<file path="src/rtl/alu_seq_pkg.sv">
// Shared types for the byte-serial ALU: FSM states, flag bundle,
// ALU op codes and the BCD nibble-adjust helper.
package alu_seq_pkg;

    localparam logic [2:0] ALU_OR  = 3'd0;
    localparam logic [2:0] ALU_AND = 3'd1;
    localparam logic [2:0] ALU_XOR = 3'd2;
    localparam logic [2:0] ALU_ADD = 3'd3;
    localparam logic [2:0] ALU_SR  = 3'd4;
    localparam logic [2:0] ALU_SL  = 3'd5;
    localparam logic [2:0] ALU_BIT = 3'd6;

    typedef enum logic [1:0] {
        S_IDLE,
        S_RUN,
        S_DONE
    } state_t;

    typedef struct packed {
        logic n;
        logic v;
        logic z;
        logic c;
    } flags_t;

    // Decimal adjust of one raw nibble sum s (5 bits incl. carry).
    // Returns {decimal carry, adjusted nibble}. For subtract the
    // carry means "no borrow"; a borrow needs a -6 correction.
    function automatic logic [4:0] nib_adj(input logic sub,
                                           input logic [4:0] s);
        logic       c;
        logic [3:0] n;
        if (sub) begin
            c = s[4];
            n = c ? s[3:0] : s[3:0] - 4'd6;
        end else begin
            c = (s > 5'd9);
            n = c ? s[3:0] + 4'd6 : s[3:0];
        end
        return {c, n};
    endfunction

endpackage

</file>
<file path="src/rtl/alu_seq_if.sv">
// Request/response bundle of the byte-serial ALU.
// master: requester drives operands + out_ready; slave: the ALU.
interface alu_seq_if #(
    parameter int WIDTH = 16
);
    logic             in_valid;
    logic             in_ready;
    logic [2:0]       op;
    logic             sub;
    logic             dec;
    logic [WIDTH-1:0] ai;
    logic [WIDTH-1:0] bi;
    logic             ci;
    logic             out_valid;
    logic             out_ready;
    logic [WIDTH-1:0] out;
    logic             N;
    logic             V;
    logic             Z;
    logic             C;

    modport master (
        output in_valid, op, sub, dec, ai, bi, ci, out_ready,
        input  in_ready, out_valid, out, N, V, Z, C
    );

    modport slave (
        input  in_valid, op, sub, dec, ai, bi, ci, out_ready,
        output in_ready, out_valid, out, N, V, Z, C
    );
endinterface

</file>
<file path="src/rtl/alu_seq_slice.sv">
// Combinational 8-bit ALU slice. Ports: i_op/i_sub/i_dec select the
// function, i_a/i_b/i_cin operands, o_y result, o_cout carry, o_bmsb = b'[7].
module alu_seq_slice
    import alu_seq_pkg::*;
(
    input  logic [2:0] i_op,
    input  logic       i_sub,
    input  logic       i_dec,
    input  logic [7:0] i_a,
    input  logic [7:0] i_b,
    input  logic       i_cin,
    output logic [7:0] o_y,
    output logic       o_cout,
    output logic       o_bmsb
);

    logic [7:0] w_bp;
    logic [7:0] w_aorb;
    logic [4:0] w_lo;
    logic [4:0] w_lo_adj;
    logic [4:0] w_hi;
    logic [4:0] w_hi_adj;
    logic [8:0] w_sum;

    assign w_bp   = i_sub ? ~i_b : i_b;
    assign w_aorb = i_a | i_b;
    assign o_bmsb = w_bp[7];

    always_comb begin
        w_lo     = {1'b0, i_a[3:0]} + {1'b0, w_bp[3:0]} + {4'd0, i_cin};
        w_lo_adj = nib_adj(i_sub, w_lo);
        w_hi     = {1'b0, i_a[7:4]} + {1'b0, w_bp[7:4]}
                 + {4'd0, w_lo_adj[4]};
        w_hi_adj = nib_adj(i_sub, w_hi);
        w_sum    = {1'b0, i_a} + {1'b0, w_bp} + {8'd0, i_cin};
    end

    always_comb begin
        o_y    = 8'd0;
        o_cout = i_cin;
        unique case (i_op)
            ALU_OR:  o_y = i_a | i_b;
            ALU_AND: o_y = i_a & i_b;
            ALU_XOR: o_y = i_a ^ i_b;
            ALU_BIT: o_y = i_a & i_b;
            ALU_SL: begin
                o_y    = {w_aorb[6:0], i_cin};
                o_cout = w_aorb[7];
            end
            ALU_SR: begin
                o_y    = {i_cin, w_aorb[7:1]};
                o_cout = w_aorb[0];
            end
            ALU_ADD: begin
                if (i_dec) begin
                    o_y    = {w_hi_adj[3:0], w_lo_adj[3:0]};
                    o_cout = w_hi_adj[4];
                end else begin
                    o_y    = w_sum[7:0];
                    o_cout = w_sum[8];
                end
            end
            default: begin
                o_y    = 8'd0;
                o_cout = i_cin;
            end
        endcase
    end

endmodule

</file>
<file path="src/rtl/alu_seq.sv">
// Byte-serial multi-byte ALU with BCD add/sub and valid/ready handshakes.
// Ports: clk, rst (sync, active-high), bus (alu_seq_if.slave).
module alu_seq
    import alu_seq_pkg::*;
#(
    parameter int BYTES      = 2,
    parameter bit DECIMAL_EN = 1
) (
    input  logic      clk,
    input  logic      rst,
    alu_seq_if.slave  bus
);

    localparam int WIDTH = 8 * BYTES;
    localparam int IW    = (BYTES > 1) ? $clog2(BYTES) : 1;

    state_t           r_state;
    state_t           w_state_nx;
    logic [2:0]       r_op;
    logic             r_sub;
    logic             r_dec;
    logic [WIDTH-1:0] r_a;
    logic [WIDTH-1:0] r_b;
    logic [WIDTH-1:0] r_acc;
    logic [WIDTH-1:0] r_out;
    logic [1:0]       r_bhi;
    logic             r_carry;
    logic             r_nz;
    logic [IW-1:0]    r_idx;
    flags_t           r_flags;

    logic             w_in_ready;
    logic             w_accept;
    logic             w_last;
    logic             w_shr;
    logic [7:0]       w_a_byte;
    logic [7:0]       w_b_byte;
    logic [7:0]       w_y;
    logic             w_cout;
    logic             w_bmsb;
    logic [WIDTH-1:0] w_acc_nx;
    flags_t           w_flags;

    assign w_in_ready = (r_state == S_IDLE)
                      | ((r_state == S_DONE) & bus.out_ready);
    assign w_accept   = bus.in_valid & w_in_ready;
    assign w_last     = (r_idx == IW'(BYTES - 1));

    // SR walks MSB->LSB so the shift-in bit enters the top byte first.
    assign w_shr    = (r_op == ALU_SR);
    assign w_a_byte = w_shr ? r_a[WIDTH-1 -: 8] : r_a[7:0];
    assign w_b_byte = w_shr ? r_b[WIDTH-1 -: 8] : r_b[7:0];

    alu_seq_slice u_slice (
        .i_op   (r_op),
        .i_sub  (r_sub),
        .i_dec  (r_dec),
        .i_a    (w_a_byte),
        .i_b    (w_b_byte),
        .i_cin  (r_carry),
        .o_y    (w_y),
        .o_cout (w_cout),
        .o_bmsb (w_bmsb)
    );

    assign w_acc_nx = w_shr
        ? ((r_acc << 8) | WIDTH'(w_y))
        : ((r_acc >> 8) | (WIDTH'(w_y) << (WIDTH - 8)));

    // Final flags, valid on the last slice. For ADD the last slice is
    // the MSB slice, so its a/b'/y msbs give the overflow.
    always_comb begin
        w_flags   = '0;
        w_flags.n = w_acc_nx[WIDTH-1];
        w_flags.z = ~(r_nz | (|w_y));
        unique case (r_op)
            ALU_ADD: begin
                w_flags.c = w_cout;
                w_flags.v = (w_a_byte[7] ^ w_y[7]) & (w_bmsb ^ w_y[7]);
            end
            ALU_SL, ALU_SR: w_flags.c = w_cout;
            ALU_BIT: begin
                w_flags.n = r_bhi[1];
                w_flags.v = r_bhi[0];
            end
            default: begin
                w_flags.c = 1'b0;
            end
        endcase
    end

    always_ff @(posedge clk) begin
        if (rst) r_state <= S_IDLE;
        else     r_state <= w_state_nx;
    end

    always_comb begin
        w_state_nx = r_state;
        unique case (r_state)
            S_IDLE: if (w_accept) w_state_nx = S_RUN;
            S_RUN:  if (w_last)   w_state_nx = S_DONE;
            S_DONE: begin
                if (bus.out_ready)
                    w_state_nx = w_accept ? S_RUN : S_IDLE;
            end
            default: w_state_nx = S_IDLE;
        endcase
    end

    always_ff @(posedge clk) begin
        if (rst) begin
            r_op    <= '0;
            r_sub   <= 1'b0;
            r_dec   <= 1'b0;
            r_a     <= '0;
            r_b     <= '0;
            r_acc   <= '0;
            r_out   <= '0;
            r_bhi   <= '0;
            r_carry <= 1'b0;
            r_nz    <= 1'b0;
            r_idx   <= '0;
            r_flags <= '0;
        end else if (w_accept) begin
            r_op    <= bus.op;
            r_sub   <= bus.sub;
            r_dec   <= bus.dec & DECIMAL_EN;
            r_a     <= bus.ai;
            r_b     <= bus.bi;
            r_acc   <= '0;
            r_bhi   <= bus.bi[WIDTH-1 -: 2];
            r_carry <= bus.ci;
            r_nz    <= 1'b0;
            r_idx   <= '0;
        end else if (r_state == S_RUN) begin
            r_a     <= w_shr ? (r_a << 8) : (r_a >> 8);
            r_b     <= w_shr ? (r_b << 8) : (r_b >> 8);
            r_acc   <= w_acc_nx;
            r_carry <= w_cout;
            r_nz    <= r_nz | (|w_y);
            r_idx   <= r_idx + 1'b1;
            if (w_last) begin
                r_out   <= w_acc_nx;
                r_flags <= w_flags;
            end
        end
    end

    assign bus.in_ready  = w_in_ready;
    assign bus.out_valid = (r_state == S_DONE);
    assign bus.out       = r_out;
    assign bus.N         = r_flags.n;
    assign bus.V         = r_flags.v;
    assign bus.Z         = r_flags.z;
    assign bus.C         = r_flags.c;

endmodule
</file>
<file path="src/flat_wrapper.sv">
// flat-port wrapper written by rule: the top's interface ports become plain ports
module alu_seq_flat import alu_seq_pkg::*;
#(
    parameter int BYTES      = 2,
    parameter bit DECIMAL_EN = 1
)
  (clk, rst, bus_in_valid, bus_op, bus_sub, bus_dec, bus_ai, bus_bi, bus_ci, bus_out_ready, bus_in_ready, bus_out_valid, bus_out, bus_N, bus_V, bus_Z, bus_C);
  alu_seq_if bus_i ();
  input  logic clk;
  input  logic rst;
  input wire logic [$bits(bus_i.in_valid)-1:0] bus_in_valid;
  input wire logic [$bits(bus_i.op)-1:0] bus_op;
  input wire logic [$bits(bus_i.sub)-1:0] bus_sub;
  input wire logic [$bits(bus_i.dec)-1:0] bus_dec;
  input wire logic [$bits(bus_i.ai)-1:0] bus_ai;
  input wire logic [$bits(bus_i.bi)-1:0] bus_bi;
  input wire logic [$bits(bus_i.ci)-1:0] bus_ci;
  input wire logic [$bits(bus_i.out_ready)-1:0] bus_out_ready;
  output wire logic [$bits(bus_i.in_ready)-1:0] bus_in_ready;
  output wire logic [$bits(bus_i.out_valid)-1:0] bus_out_valid;
  output wire logic [$bits(bus_i.out)-1:0] bus_out;
  output wire logic [$bits(bus_i.N)-1:0] bus_N;
  output wire logic [$bits(bus_i.V)-1:0] bus_V;
  output wire logic [$bits(bus_i.Z)-1:0] bus_Z;
  output wire logic [$bits(bus_i.C)-1:0] bus_C;
  assign bus_i.in_valid = bus_in_valid;
  assign bus_i.op = bus_op;
  assign bus_i.sub = bus_sub;
  assign bus_i.dec = bus_dec;
  assign bus_i.ai = bus_ai;
  assign bus_i.bi = bus_bi;
  assign bus_i.ci = bus_ci;
  assign bus_i.out_ready = bus_out_ready;
  assign bus_in_ready = bus_i.in_ready;
  assign bus_out_valid = bus_i.out_valid;
  assign bus_out = bus_i.out;
  assign bus_N = bus_i.N;
  assign bus_V = bus_i.V;
  assign bus_Z = bus_i.Z;
  assign bus_C = bus_i.C;
  alu_seq #(.BYTES(BYTES), .DECIMAL_EN(DECIMAL_EN)) u_core (.clk(clk), .rst(rst), .bus(bus_i));
endmodule
</file>
<file path="config.mk">
export PLATFORM = asap7
export DESIGN_NAME = alu_seq_flat
export DESIGN_NICKNAME = d
export VERILOG_FILES = /design/src/rtl/alu_seq_pkg.sv /design/src/rtl/alu_seq_if.sv /design/src/rtl/alu_seq_slice.sv /design/src/rtl/alu_seq.sv /design/src/flat_wrapper.sv
export SDC_FILE = /design/constraint.sdc
export NUM_CORES = 1
export LEC_CHECK = 0
export CAP_MARGIN = 20
export CORE_ASPECT_RATIO = 0.5
export CORE_UTILIZATION = 50
export CORNER = WC
export DETAILED_ROUTE_END_ITERATION = 16
export DONT_BUFFER_PORTS = 1
export PLACE_DENSITY = 0.68
export SYNTH_ARGS = -nofsm -noshare
export SYNTH_HDL_FRONTEND = slang
export SYNTH_SLANG_ARGS = --single-unit
</file>
<file path="constraint.sdc">
# times in ps, capacitances in fF
create_clock -name clk -period 2140 [get_ports clk]
set_clock_uncertainty 15 [all_clocks]
set_input_delay 107 -clock clk [delete_from_list [all_inputs] [get_ports clk]]
set_output_delay 107 -clock clk [all_outputs]
set_load 1 [all_outputs]
</file>
==> results.sh, run 1 <==
export IMPL_status="complete, no violations"
export IMPL_cp_end_kind="flip-flop"
export IMPL_worst_setup_hold_path_clk_slew_ps=41
export IMPL_first_pass_iters=4
export IMPL_antenna_violating_nets_post_route=0
export IMPL_crit_type="flip-flop to flip-flop"
export IMPL_routed_length_on_m2_um=889
export IMPL_port_buffer_count=0
export IMPL_placement_rows=35
export IMPL_yosys_warnings=1
export IMPL_utilization=0.487
export IMPL_rsz0062_at_grt="no"
export IMPL_finalNetCount=762
export IMPL_nFillCells=934
export IMPL_cpLargestDelayFamily="compound AO/OA/AOI/OAI gates"
export IMPL_path_cells="BUFx2, INVx3, OR3x1, BUFx3, AO21x1, XNOR2x2, MAJx2, MAJx2, FAx1, INVx1, NOR3x1, AOI211x1, OA21x2, FAx1, BUFx2, INVx1, OA221x2, OA211x2, AO21x1, OA33x2, OAI21x1, AND4x1, AO32x1"
export IMPL_cts_htree_levels=3
export IMPL_synth_sequential_area_ratio=0.246
export IMPL_final_setup_viol_count=0
export IMPL_die_y_um=11.7
export IMPL_synthesis_area_per_instance_um2=0.115
export IMPL_routed_wirelength_mm=2.10
export IMPL_syn_num_nets=869
export IMPL_drt_iter0_markers=254
export IMPL_netlist_top_cell_by_area="DFFHQNx1"
export IMPL_x_dimension_of_the_die_um=21.5
export IMPL_power_leakage_nw=1040
export IMPL_m3_wirelength_from_detailed_routing_um=893
export IMPL_cts_root_buf="BUFx4"
export IMPL_place_congestion=0.625
export IMPL_floorplan_io_pins=64
export IMPL_design_power_total_uw=125
export IMPL_hold_violation_count_in_the_final_report=0
export IMPL_slowest_delay_ps=225
export IMPL_flip_flop_and_latch_count_after_synthesis=80
export IMPL_fmax_mhz=604
export IMPL_syn_cell_area_um2=94.9
export IMPL_synthCells=822
export IMPL_yosys_cell_types_count=48
export IMPL_clockBufferDepth=2
export IMPL_max_cap_viol_count=0
export IMPL_gr_usage_all_layers=0.100
export IMPL_tritoncts_num_buffers=9
export IMPL_crit_path_start_kind="flip-flop"
export IMPL_placedInstanceArea_um2=87.2
export IMPL_tritoncts="built"
export IMPL_setup_tns_ps=0
export IMPL_globalRoute_totalOverflow=0
export IMPL_grt_first_pass_wirelength_mm=3.21
export IMPL_timing_critical_path_fanout_max=41
export IMPL_slew_limit_headroom=0.0518
export IMPL_place_hpwl_mm=1.53
export IMPL_critical_path_buf_inv_count=6
export IMPL_antenna_cells=0
export IMPL_synth_area_leaders="DFFHQNx1, OA211x2, BUFx2, OR3x1, NAND2x1"
export IMPL_floorplan_core_area_um2=184
export IMPL_synthFlopType="DFFHQNx1"
export IMPL_ir_worst_vdd_mv=0.411
export IMPL_starting_utilization_of_the_core_area=0.517
export IMPL_die_area_um2=252
export IMPL_pin_count_of_the_biggest_net_entering_global_routing=63
export IMPL_drc=0
export IMPL_clock_sinks=80
export IMPL_synth_async_reset_ratio=0
export IMPL_grt_pass1_vias=5918
export IMPL_cp_data_required_time_ps=2201
export IMPL_cpMaxStageDelayCell="FAx1"
export IMPL_vias=6907
export IMPL_finalCritPeriodShare=0.774
export IMPL_fin_ws_ps=484
export IMPL_arrival_ps=1717
export IMPL_maxSlewViolCount=0
export IMPL_route_detailed_wl_per_inst_um=2.65
export IMPL_max_slew_worst_pin_slew_ps=303
export IMPL_ctsResizeCount=0
export IMPL_flow_area_growth_from_synthesis_pct=-5.67
export IMPL_holdCritPathClass="input port to flip-flop"
export IMPL_fin_area_um2=89.5
export IMPL_pre_cts_slack_ps=510
export IMPL_power_per_cell_area_nw_per_um2=1400
export IMPL_clock_latency_ps=97
export IMPL_wl_m4_um=267
export IMPL_layout_drive_gt1_share=0.378
export IMPL_finalWorstPathRequiredPeriod_ps=1656
export IMPL_viasPerCell=8.74
export IMPL_postCtsSetupRepairBufs=0
export IMPL_synth_top_area_share=0.246
-- cell usage in the layout (no fill, tap or decap), types with 4 or more instances in the layout --
master	synthesis	routed
AND5x1	5	5
OA31x2	7	7
DFFHQNx1	80	79
BUFx2	117	14
OAI21x1	15	15
OA21x2	28	28
BUFx4	2	9
OR2x2	17	17
OR4x1	8	8
AOI211x1	8	8
OA211x2	105	105
AND4x1	10	10
XNOR2x2	21	21
NOR2x1	10	10
AND2x2	35	35
INVx1	85	84
AO32x1	5	5
OA33x2	4	4
AO21x1	45	45
NAND2x1	50	50
OR3x1	69	69
AOI21x1	15	15
NOR3x1	6	6
AND3x1	22	22
FAx1	5	5
-- stage by stage --
| step | hold slack (ps) | cells |
|---|---|---|
| 4_1_cts | 0.262 | 787 |
| 3_3_place_gp | 63.1 | 770 |
| 5_1_grt | 0.127 | 790 |
| 3_5_place_dp | 63.6 | 770 |
| 2_1_floorplan | 59.2 | 822 |
| 6_report | 2.15 | 790 |
-- worst paths after layout --
check	startpoint	to	slack, ps	cells past startpoint
worst min register to register	u_core.r_bhi[1]$_SDFFE_PP0P_	u_core.r_bhi[1]$_SDFFE_PP0P_	64	1
worst max-delay path	u_core.r_op[1]$_SDFFE_PP0P_	u_core.bus.Z$_SDFFE_PP0P_	484	23
worst max register to register	u_core.r_op[1]$_SDFFE_PP0P_	u_core.bus.Z$_SDFFE_PP0P_	484	23
worst min-delay path	bus_bi[15]	u_core.r_bhi[1]$_SDFFE_PP0P_	2	2
-- cell usage after synthesis, types with 6 or more instances --
cell type  count
OA31x2         7
DFFHQNx1      80
AND4x1        10
OR2x2         17
OR4x1          8
NOR2x1        10
AND3x1        22
AO21x1        45
INVx1         85
AND2x2        35
NOR3x1         6
AOI21x1       15
OA211x2      105
OA21x2        28
OAI21x1       15
XNOR2x2       21
NAND2x1       50
OR3x1         69
AOI211x1       8
BUFx6f         6
BUFx2        117
-- final cells by class --
type                    instances  area (um^2)  share of cell area
well taps                      70         2.04              0.0228
flip-flops and latches         80         23.3               0.261
multi-input cells             520         56.9               0.636
clock buffers                  12         1.59              0.0178
repair buffers                 16         1.20              0.0134
inverters                      88         4.05              0.0453
clock inverters                 4        0.394             0.00440
-- power breakdown --
part	internal, mW	switching, mW
Sequential	0.0381	0.00386
Clock	0.0118	0.0131
Combinational	0.0271	0.0299
Total	0.0771	0.0469
-- state kept, by name (all words and copies together), names as in the netlist, 2 cells and up --
name / count
u_core.bus.out: 16
u_core.r_a: 16
u_core.r_acc: 16
u_core.r_b: 16
u_core.r_op: 3
u_core.r_bhi: 2
u_core.r_state: 2
-- kinds of logic (layout without fill, tap and decap cells) --
| kind of cell | count (synthesis) | in the layout | share of synthesized area |
|---|---|---|---|
| compound gates | 245 | 245 | 0.307 |
| xor+xnor | 26 | 26 | 0.0442 |
| fa+ha+maj | 8 | 8 | 0.0149 |
| buf+inv | 222 | 120 | 0.155 |
| flops | 80 | 80 | 0.246 |
| simple gates | 241 | 241 | 0.234 |
-- metal layers --
| metal | track usage | share of wire | vias to the layer above |
|---|---|---|---|
| M1 | - | - | 2595 |
| M2 | 0.254 | 0.42 | 3754 |
| M3 | 0.175 | 0.43 | 499 |
| M4 | 0.0425 | 0.13 | 55 |
| M5 | 0.0178 | 0.021 | 4 |
| M6 | 0 | 0 | 0 |
| M7 | 0 | 0 | - |
-- timing repair --
item / in CTS / in global routing
endpoints found under the hold margin: 5 / 3
endpoints found under the setup margin: 0 / 0
hold buffers: 1 / 3
Note: power is estimated with default switching activity, not from simulation.
==> run 2: changes to the inputs <==
Clock period 2140 ps to 1703 ps, I/O delays scaled along.
==> results.sh, run 2 (synthesized netlist as in run 1, its figures left out) <==
export IMPL_place_hpwl_mm=1.56
export IMPL_finalCritPeriodShare=0.931
export IMPL_placement_rows=35
export IMPL_layout_drive_gt1_share=0.404
export IMPL_first_pass_iters=4
export IMPL_wl_m4_um=281
export IMPL_worstReg2RegEnd="u_core.bus.Z$_SDFFE_PP0P_"
export IMPL_slew_limit_headroom=0.0237
export IMPL_routed_length_on_m2_um=907
export IMPL_pre_cts_slack_ps=148
export IMPL_floorplan_io_pins=64
export IMPL_route_detailed_wl_per_inst_um=2.59
export IMPL_final_common_cell="OA211x2"
export IMPL_grt_pass1_vias=5994
export IMPL_holdCritPathClass="input port to flip-flop"
export IMPL_antenna_cells=0
export IMPL_worst_setup_hold_path_clk_slew_ps=40
export IMPL_ctsResizeCount=0
export IMPL_place_congestion=0.620
export IMPL_maxSlewViolCount=0
export IMPL_rr_startpoint="u_core.r_op[2]$_SDFFE_PP0P_"
export IMPL_tritoncts_num_buffers=9
export IMPL_finalWorstPathRequiredPeriod_ps=1585
export IMPL_routed_wirelength_mm=2.13
export IMPL_finalNetCount=794
export IMPL_tritoncts="built"
export IMPL_rsz0062_at_grt="no"
export IMPL_vias=7068
export IMPL_design_power_total_uw=163
export IMPL_cp_data_required_time_ps=1763
export IMPL_setup_tns_ps=0
export IMPL_fmax_mhz=631
export IMPL_gr_usage_all_layers=0.102
export IMPL_clock_latency_ps=96
export IMPL_fin_ws_ps=118
export IMPL_m3_wirelength_from_detailed_routing_um=902
export IMPL_clock_sinks=80
export IMPL_x_dimension_of_the_die_um=21.5
export IMPL_final_cell_mix="OA211x2, INVx1, DFFHQNx1"
export IMPL_power_leakage_nw=1080
export IMPL_port_buffer_count=0
export IMPL_cp_end_kind="flip-flop"
export IMPL_cts_htree_levels=3
export IMPL_cts_root_buf="BUFx4"
export IMPL_globalRoute_totalOverflow=0
export IMPL_ir_worst_vdd_mv=0.549
export IMPL_pin_count_of_the_biggest_net_entering_global_routing=61
export IMPL_r2r_slack_ps=118
export IMPL_arrival_ps=1646
export IMPL_timing_critical_path_fanout_max=31
export IMPL_crit_type="flip-flop to flip-flop"
export IMPL_max_cap_viol_count=0
export IMPL_worst_setup_path_startpoint="u_core.r_op[2]$_SDFFE_PP0P_"
export IMPL_grt_first_pass_wirelength_mm=3.25
export IMPL_final_setup_viol_count=0
export IMPL_power_per_cell_area_nw_per_um2=1760
export IMPL_floorplan_core_area_um2=184
export IMPL_drt_iter0_markers=279
export IMPL_rr_worst_depth=23
export IMPL_viasPerCell=8.60
export IMPL_flow_area_growth_from_synthesis_pct=-2.81
export IMPL_setup_worst_path_end="u_core.bus.Z$_SDFFE_PP0P_"
export IMPL_max_slew_worst_pin_slew_ps=312
export IMPL_status="complete, no violations"
export IMPL_hold_violation_count_in_the_final_report=0
export IMPL_die_area_um2=252
export IMPL_die_y_um=11.7
export IMPL_antenna_violating_nets_post_route=0
export IMPL_drc=0
export IMPL_starting_utilization_of_the_core_area=0.517
export IMPL_clockBufferDepth=2
export IMPL_crit_path_start_kind="flip-flop"
-- run 2: worst max-delay path, cell delays in order (launching register included) --
cell and delay (ps):
DFFHQNx1 115, INVx8 34, AND3x2 114, AND2x2 58, AO21x1 30, XNOR2x2 59, FAx1 56, MAJx2 56
MAJx2 37, FAx1 233, INVx1 72, NOR3x1 39, AOI211x1 71, OA21x2 58, FAx1 59, BUFx2 56
INVx1 39, OA221x2 49, OA211x2 53, AO21x1 34, OA33x2 67, OAI21x1 41, AND4x1 64, AO32x1 43
-- run 2: area by class of cell --
type	count	area, um^2
Clock buffer	13	2.07
Clock inverter	3	0.306
Fill cell	947	91.5
Inverter	88	4.05
Multi-Input combinational cell	520	56.9
Sequential cell	80	23.3
Tap cell	70	2.04
Timing Repair Buffer	48	3.51
-- run 2: worst min path at each step --
stage	startpoint	slack [ps]	endpoint	depth (start not counted)
floorplan	u_core.r_bhi[0]$_SDFFE_PP0P_	59	u_core.r_bhi[0]$_SDFFE_PP0P_	1
global placement	u_core.r_bhi[0]$_SDFFE_PP0P_	63	u_core.r_bhi[0]$_SDFFE_PP0P_	1
detailed placement	rst	63	u_core.bus.out[15]$_SDFFE_PP0P_	1
CTS	bus_out_ready	3	u_core.r_state[1]$_SDFFE_PP0P_	3
global route	bus_out_ready	2	u_core.r_state[1]$_SDFFE_PP0P_	3
finish	bus_out_ready	5	u_core.r_state[1]$_SDFFE_PP0P_	3
-- run 2: power by group --
part | switching (mW) | internal [mW] | total (mW)
clock | 0.0164 | 0.0199 | 0.0363
sequential | 0.00485 | 0.0479 | 0.0530
combinational | 0.0379 | 0.0347 | 0.0734
total | 0.0591 | 0.103 | 0.163
-- run 2: metrics by stage --
stage	hold WS [ps]	std cells	utilization	cell area, um^2
final	5.46	822	0.502	92.2
after CTS	2.63	822	0.502	92.2
after global routing	2.33	822	0.502	92.2
after detailed placement	63.2	772	0.476	87.4
after floorplan	59.2	822	-	94.9
after global placement	63.0	772	0.476	87.4
-- run 2: per-layer routing --
metal	global-route usage	vias to the layer above
M7	0	-
M6	0	0
M5	0.0179	2
M2	0.265	3816
M4	0.0419	46
M3	0.174	544
M1	-	2660
-- run 2: repair_timing --
item                      CTS  global route
hold endpoints to repair   38             0
hold buffers               34             0
setup buffers               0             0
==> run 3: changes to the inputs <==
Settings changed: CORE_UTILIZATION 50 to 60, PLACE_DENSITY 0.68 to 0.78.
==> results.sh, run 3 (synthesized netlist as in run 1, its figures left out) <==
export IMPL_rr_startpoint="u_core.r_op[1]$_SDFFE_PP0P_"
export IMPL_clock_latency_ps=97
export IMPL_grt_pass1_vias=6109
export IMPL_holdCritPathClass="input port to flip-flop"
export IMPL_combinationalPowerShare=0.448
export IMPL_placement_rows=32
export IMPL_min_from="bus_bi[14]"
export IMPL_crit_type="flip-flop to flip-flop"
export IMPL_fin_area_um2=92.5
export IMPL_power_switching_uw=60.0
export IMPL_routed_wirelength_mm=2.02
export IMPL_grt_first_pass_wirelength_mm=3.15
export IMPL_flow_area_growth_from_synthesis_pct=-2.58
export IMPL_design_power_total_uw=163
export IMPL_viasPerCell=8.48
export IMPL_route_detailed_wl_per_inst_um=2.47
export IMPL_tritoncts="built"
export IMPL_pin_count_of_the_biggest_net_entering_global_routing=57
export IMPL_maxSlewViolCount=0
export IMPL_final_cell_mix="OA211x2, INVx1, DFFHQNx1"
export IMPL_cp_data_required_time_ps=1765
export IMPL_power_per_cell_area_nw_per_um2=1760
export IMPL_clockBufferDepth=2
export IMPL_port_buffer_count=0
export IMPL_ctsResizeCount=0
export IMPL_floorplan_core_area_um2=153
export IMPL_seq_power_share=0.326
export IMPL_min_delay_path_depth=3
export IMPL_setup_tns_ps=0
export IMPL_crit_path_start_kind="flip-flop"
export IMPL_r2r_slack_ps=137
export IMPL_slew_limit_headroom=0.0999
export IMPL_cts_htree_levels=3
export IMPL_finalWorstPathRequiredPeriod_ps=1566
export IMPL_antenna_violating_nets_post_route=0
export IMPL_max_cap_viol_count=0
export IMPL_x_dimension_of_the_die_um=19.8
export IMPL_fmax_mhz=639
export IMPL_starting_utilization_of_the_core_area=0.620
export IMPL_final_common_cell="OA211x2"
export IMPL_drt_iter0_markers=266
export IMPL_die_y_um=10.9
export IMPL_worstReg2RegEnd="u_core.bus.Z$_SDFFE_PP0P_"
export IMPL_gr_usage_all_layers=0.113
export IMPL_cp_end_kind="flip-flop"
export IMPL_ir_worst_vdd_mv=0.486
export IMPL_tritoncts_num_buffers=9
export IMPL_place_congestion=0.605
export IMPL_hold_violation_count_in_the_final_report=0
export IMPL_status="complete, no violations"
export IMPL_layout_drive_gt1_share=0.404
export IMPL_internal_power_uw=101
export IMPL_rsz0062_at_grt="no"
export IMPL_vias=6922
export IMPL_antenna_cells=0
export IMPL_floorplan_io_pins=64
export IMPL_timing_critical_path_fanout_max=25
export IMPL_ctsHoldBuffers=34
export IMPL_clock_sinks=80
export IMPL_rr_worst_depth=22
export IMPL_nFillCells=809
export IMPL_die_area_um2=216
export IMPL_finalNetCount=794
export IMPL_min_delay_worst_endpoint="u_core.r_bhi[0]$_SDFFE_PP0P_"
export IMPL_finalCritPeriodShare=0.920
export IMPL_sw_frac_of_total=0.369
export IMPL_globalRoute_totalOverflow=0
export IMPL_max_slew_worst_pin_slew_ps=288
export IMPL_cts_root_buf="BUFx4"
export IMPL_placedInstanceArea_um2=87.2
export IMPL_drc=0
export IMPL_place_hpwl_mm=1.47
export IMPL_postCtsSetupRepairBufs=0
export IMPL_final_setup_viol_count=0
export IMPL_arrival_ps=1628
export IMPL_first_pass_iters=4
export IMPL_power_leakage_nw=1080
export IMPL_worst_setup_hold_path_clk_slew_ps=43
export IMPL_clock_power_share=0.226
export IMPL_worst_hold_slack_ps=5.81
==> run 3: through the flow <==
step                utilization  setup slack, ps  std cells
finish                    0.604              137        816
global route              0.604             79.2        816
CTS                       0.604              150        816
detailed placement        0.570              155        766
global placement          0.570              186        766
floorplan                     -              318        822
==> run 3: worst max path at each step <==
stage	end	from	slack (ps)	cells after the start
6_report	u_core.bus.Z$_SDFFE_PP0P_	u_core.r_op[1]$_SDFFE_PP0P_	137	22
3_5_place_dp	u_core.bus.Z$_SDFFE_PP0P_	u_core.r_op[2]$_SDFFE_PP0P_	155	23
5_1_grt	u_core.bus.Z$_SDFFE_PP0P_	u_core.r_op[1]$_SDFFE_PP0P_	79	22
3_3_place_gp	u_core.bus.Z$_SDFFE_PP0P_	u_core.r_op[1]$_SDFFE_PP0P_	186	22
4_1_cts	u_core.bus.Z$_SDFFE_PP0P_	u_core.r_op[1]$_SDFFE_PP0P_	150	22
2_1_floorplan	u_core.bus.Z$_SDFFE_PP0P_	u_core.r_op[0]$_SDFFE_PP0P_	318	27
==> run 3: critical path: stages (launching register included) <==
cell	delay [ps]
DFFHQNx1	147
AND3x2	123
AND2x2	54
AO21x1	30
XNOR2x2	60
FAx1	56
MAJx2	57
MAJx2	38
FAx1	218
INVx1	73
NOR3x1	39
AOI211x1	68
OA21x2	58
FAx1	57
BUFx2	57
INVx1	39
OA221x2	48
OA211x2	53
AO21x1	34
OA33x2	66
OAI21x1	41
AND4x1	63
AO32x1	42
==> run 3: metal layers <==
layer | routed length (um) | vias to the layer above | track usage
M1 | - | 2658 | -
M2 | 769 | 3708 | 0.278
M3 | 921 | 508 | 0.211
M4 | 280 | 48 | 0.0398
M5 | 45 | 0 | 0.0220
M6 | 0 | 0 | 0
M7 | 0 | - | 0
==> run 3: power by group through the flow <==
stage / clock network (mW) / registers (mW) / logic, mW
after floorplan: 0 / 0.0528 / 0.0703
after global placement: 0 / 0.0546 / 0.0701
after detailed placement: 0 / 0.0547 / 0.0708
after CTS: 0.0368 / 0.0528 / 0.0721
after global routing: 0.0381 / 0.0531 / 0.0761
final: 0.0368 / 0.0529 / 0.0728
==> run 3: cell type report <==
type	instances	area (um^2)	area share
Clock buffer	12	1.91	0.0207
Clock inverter	4	0.860	0.00930
Inverter	88	4.05	0.0438
Multi-Input combinational cell	520	56.9	0.616
Sequential cell	80	23.3	0.252
Tap cell	64	1.87	0.0202
Timing Repair Buffer	48	3.51	0.0380
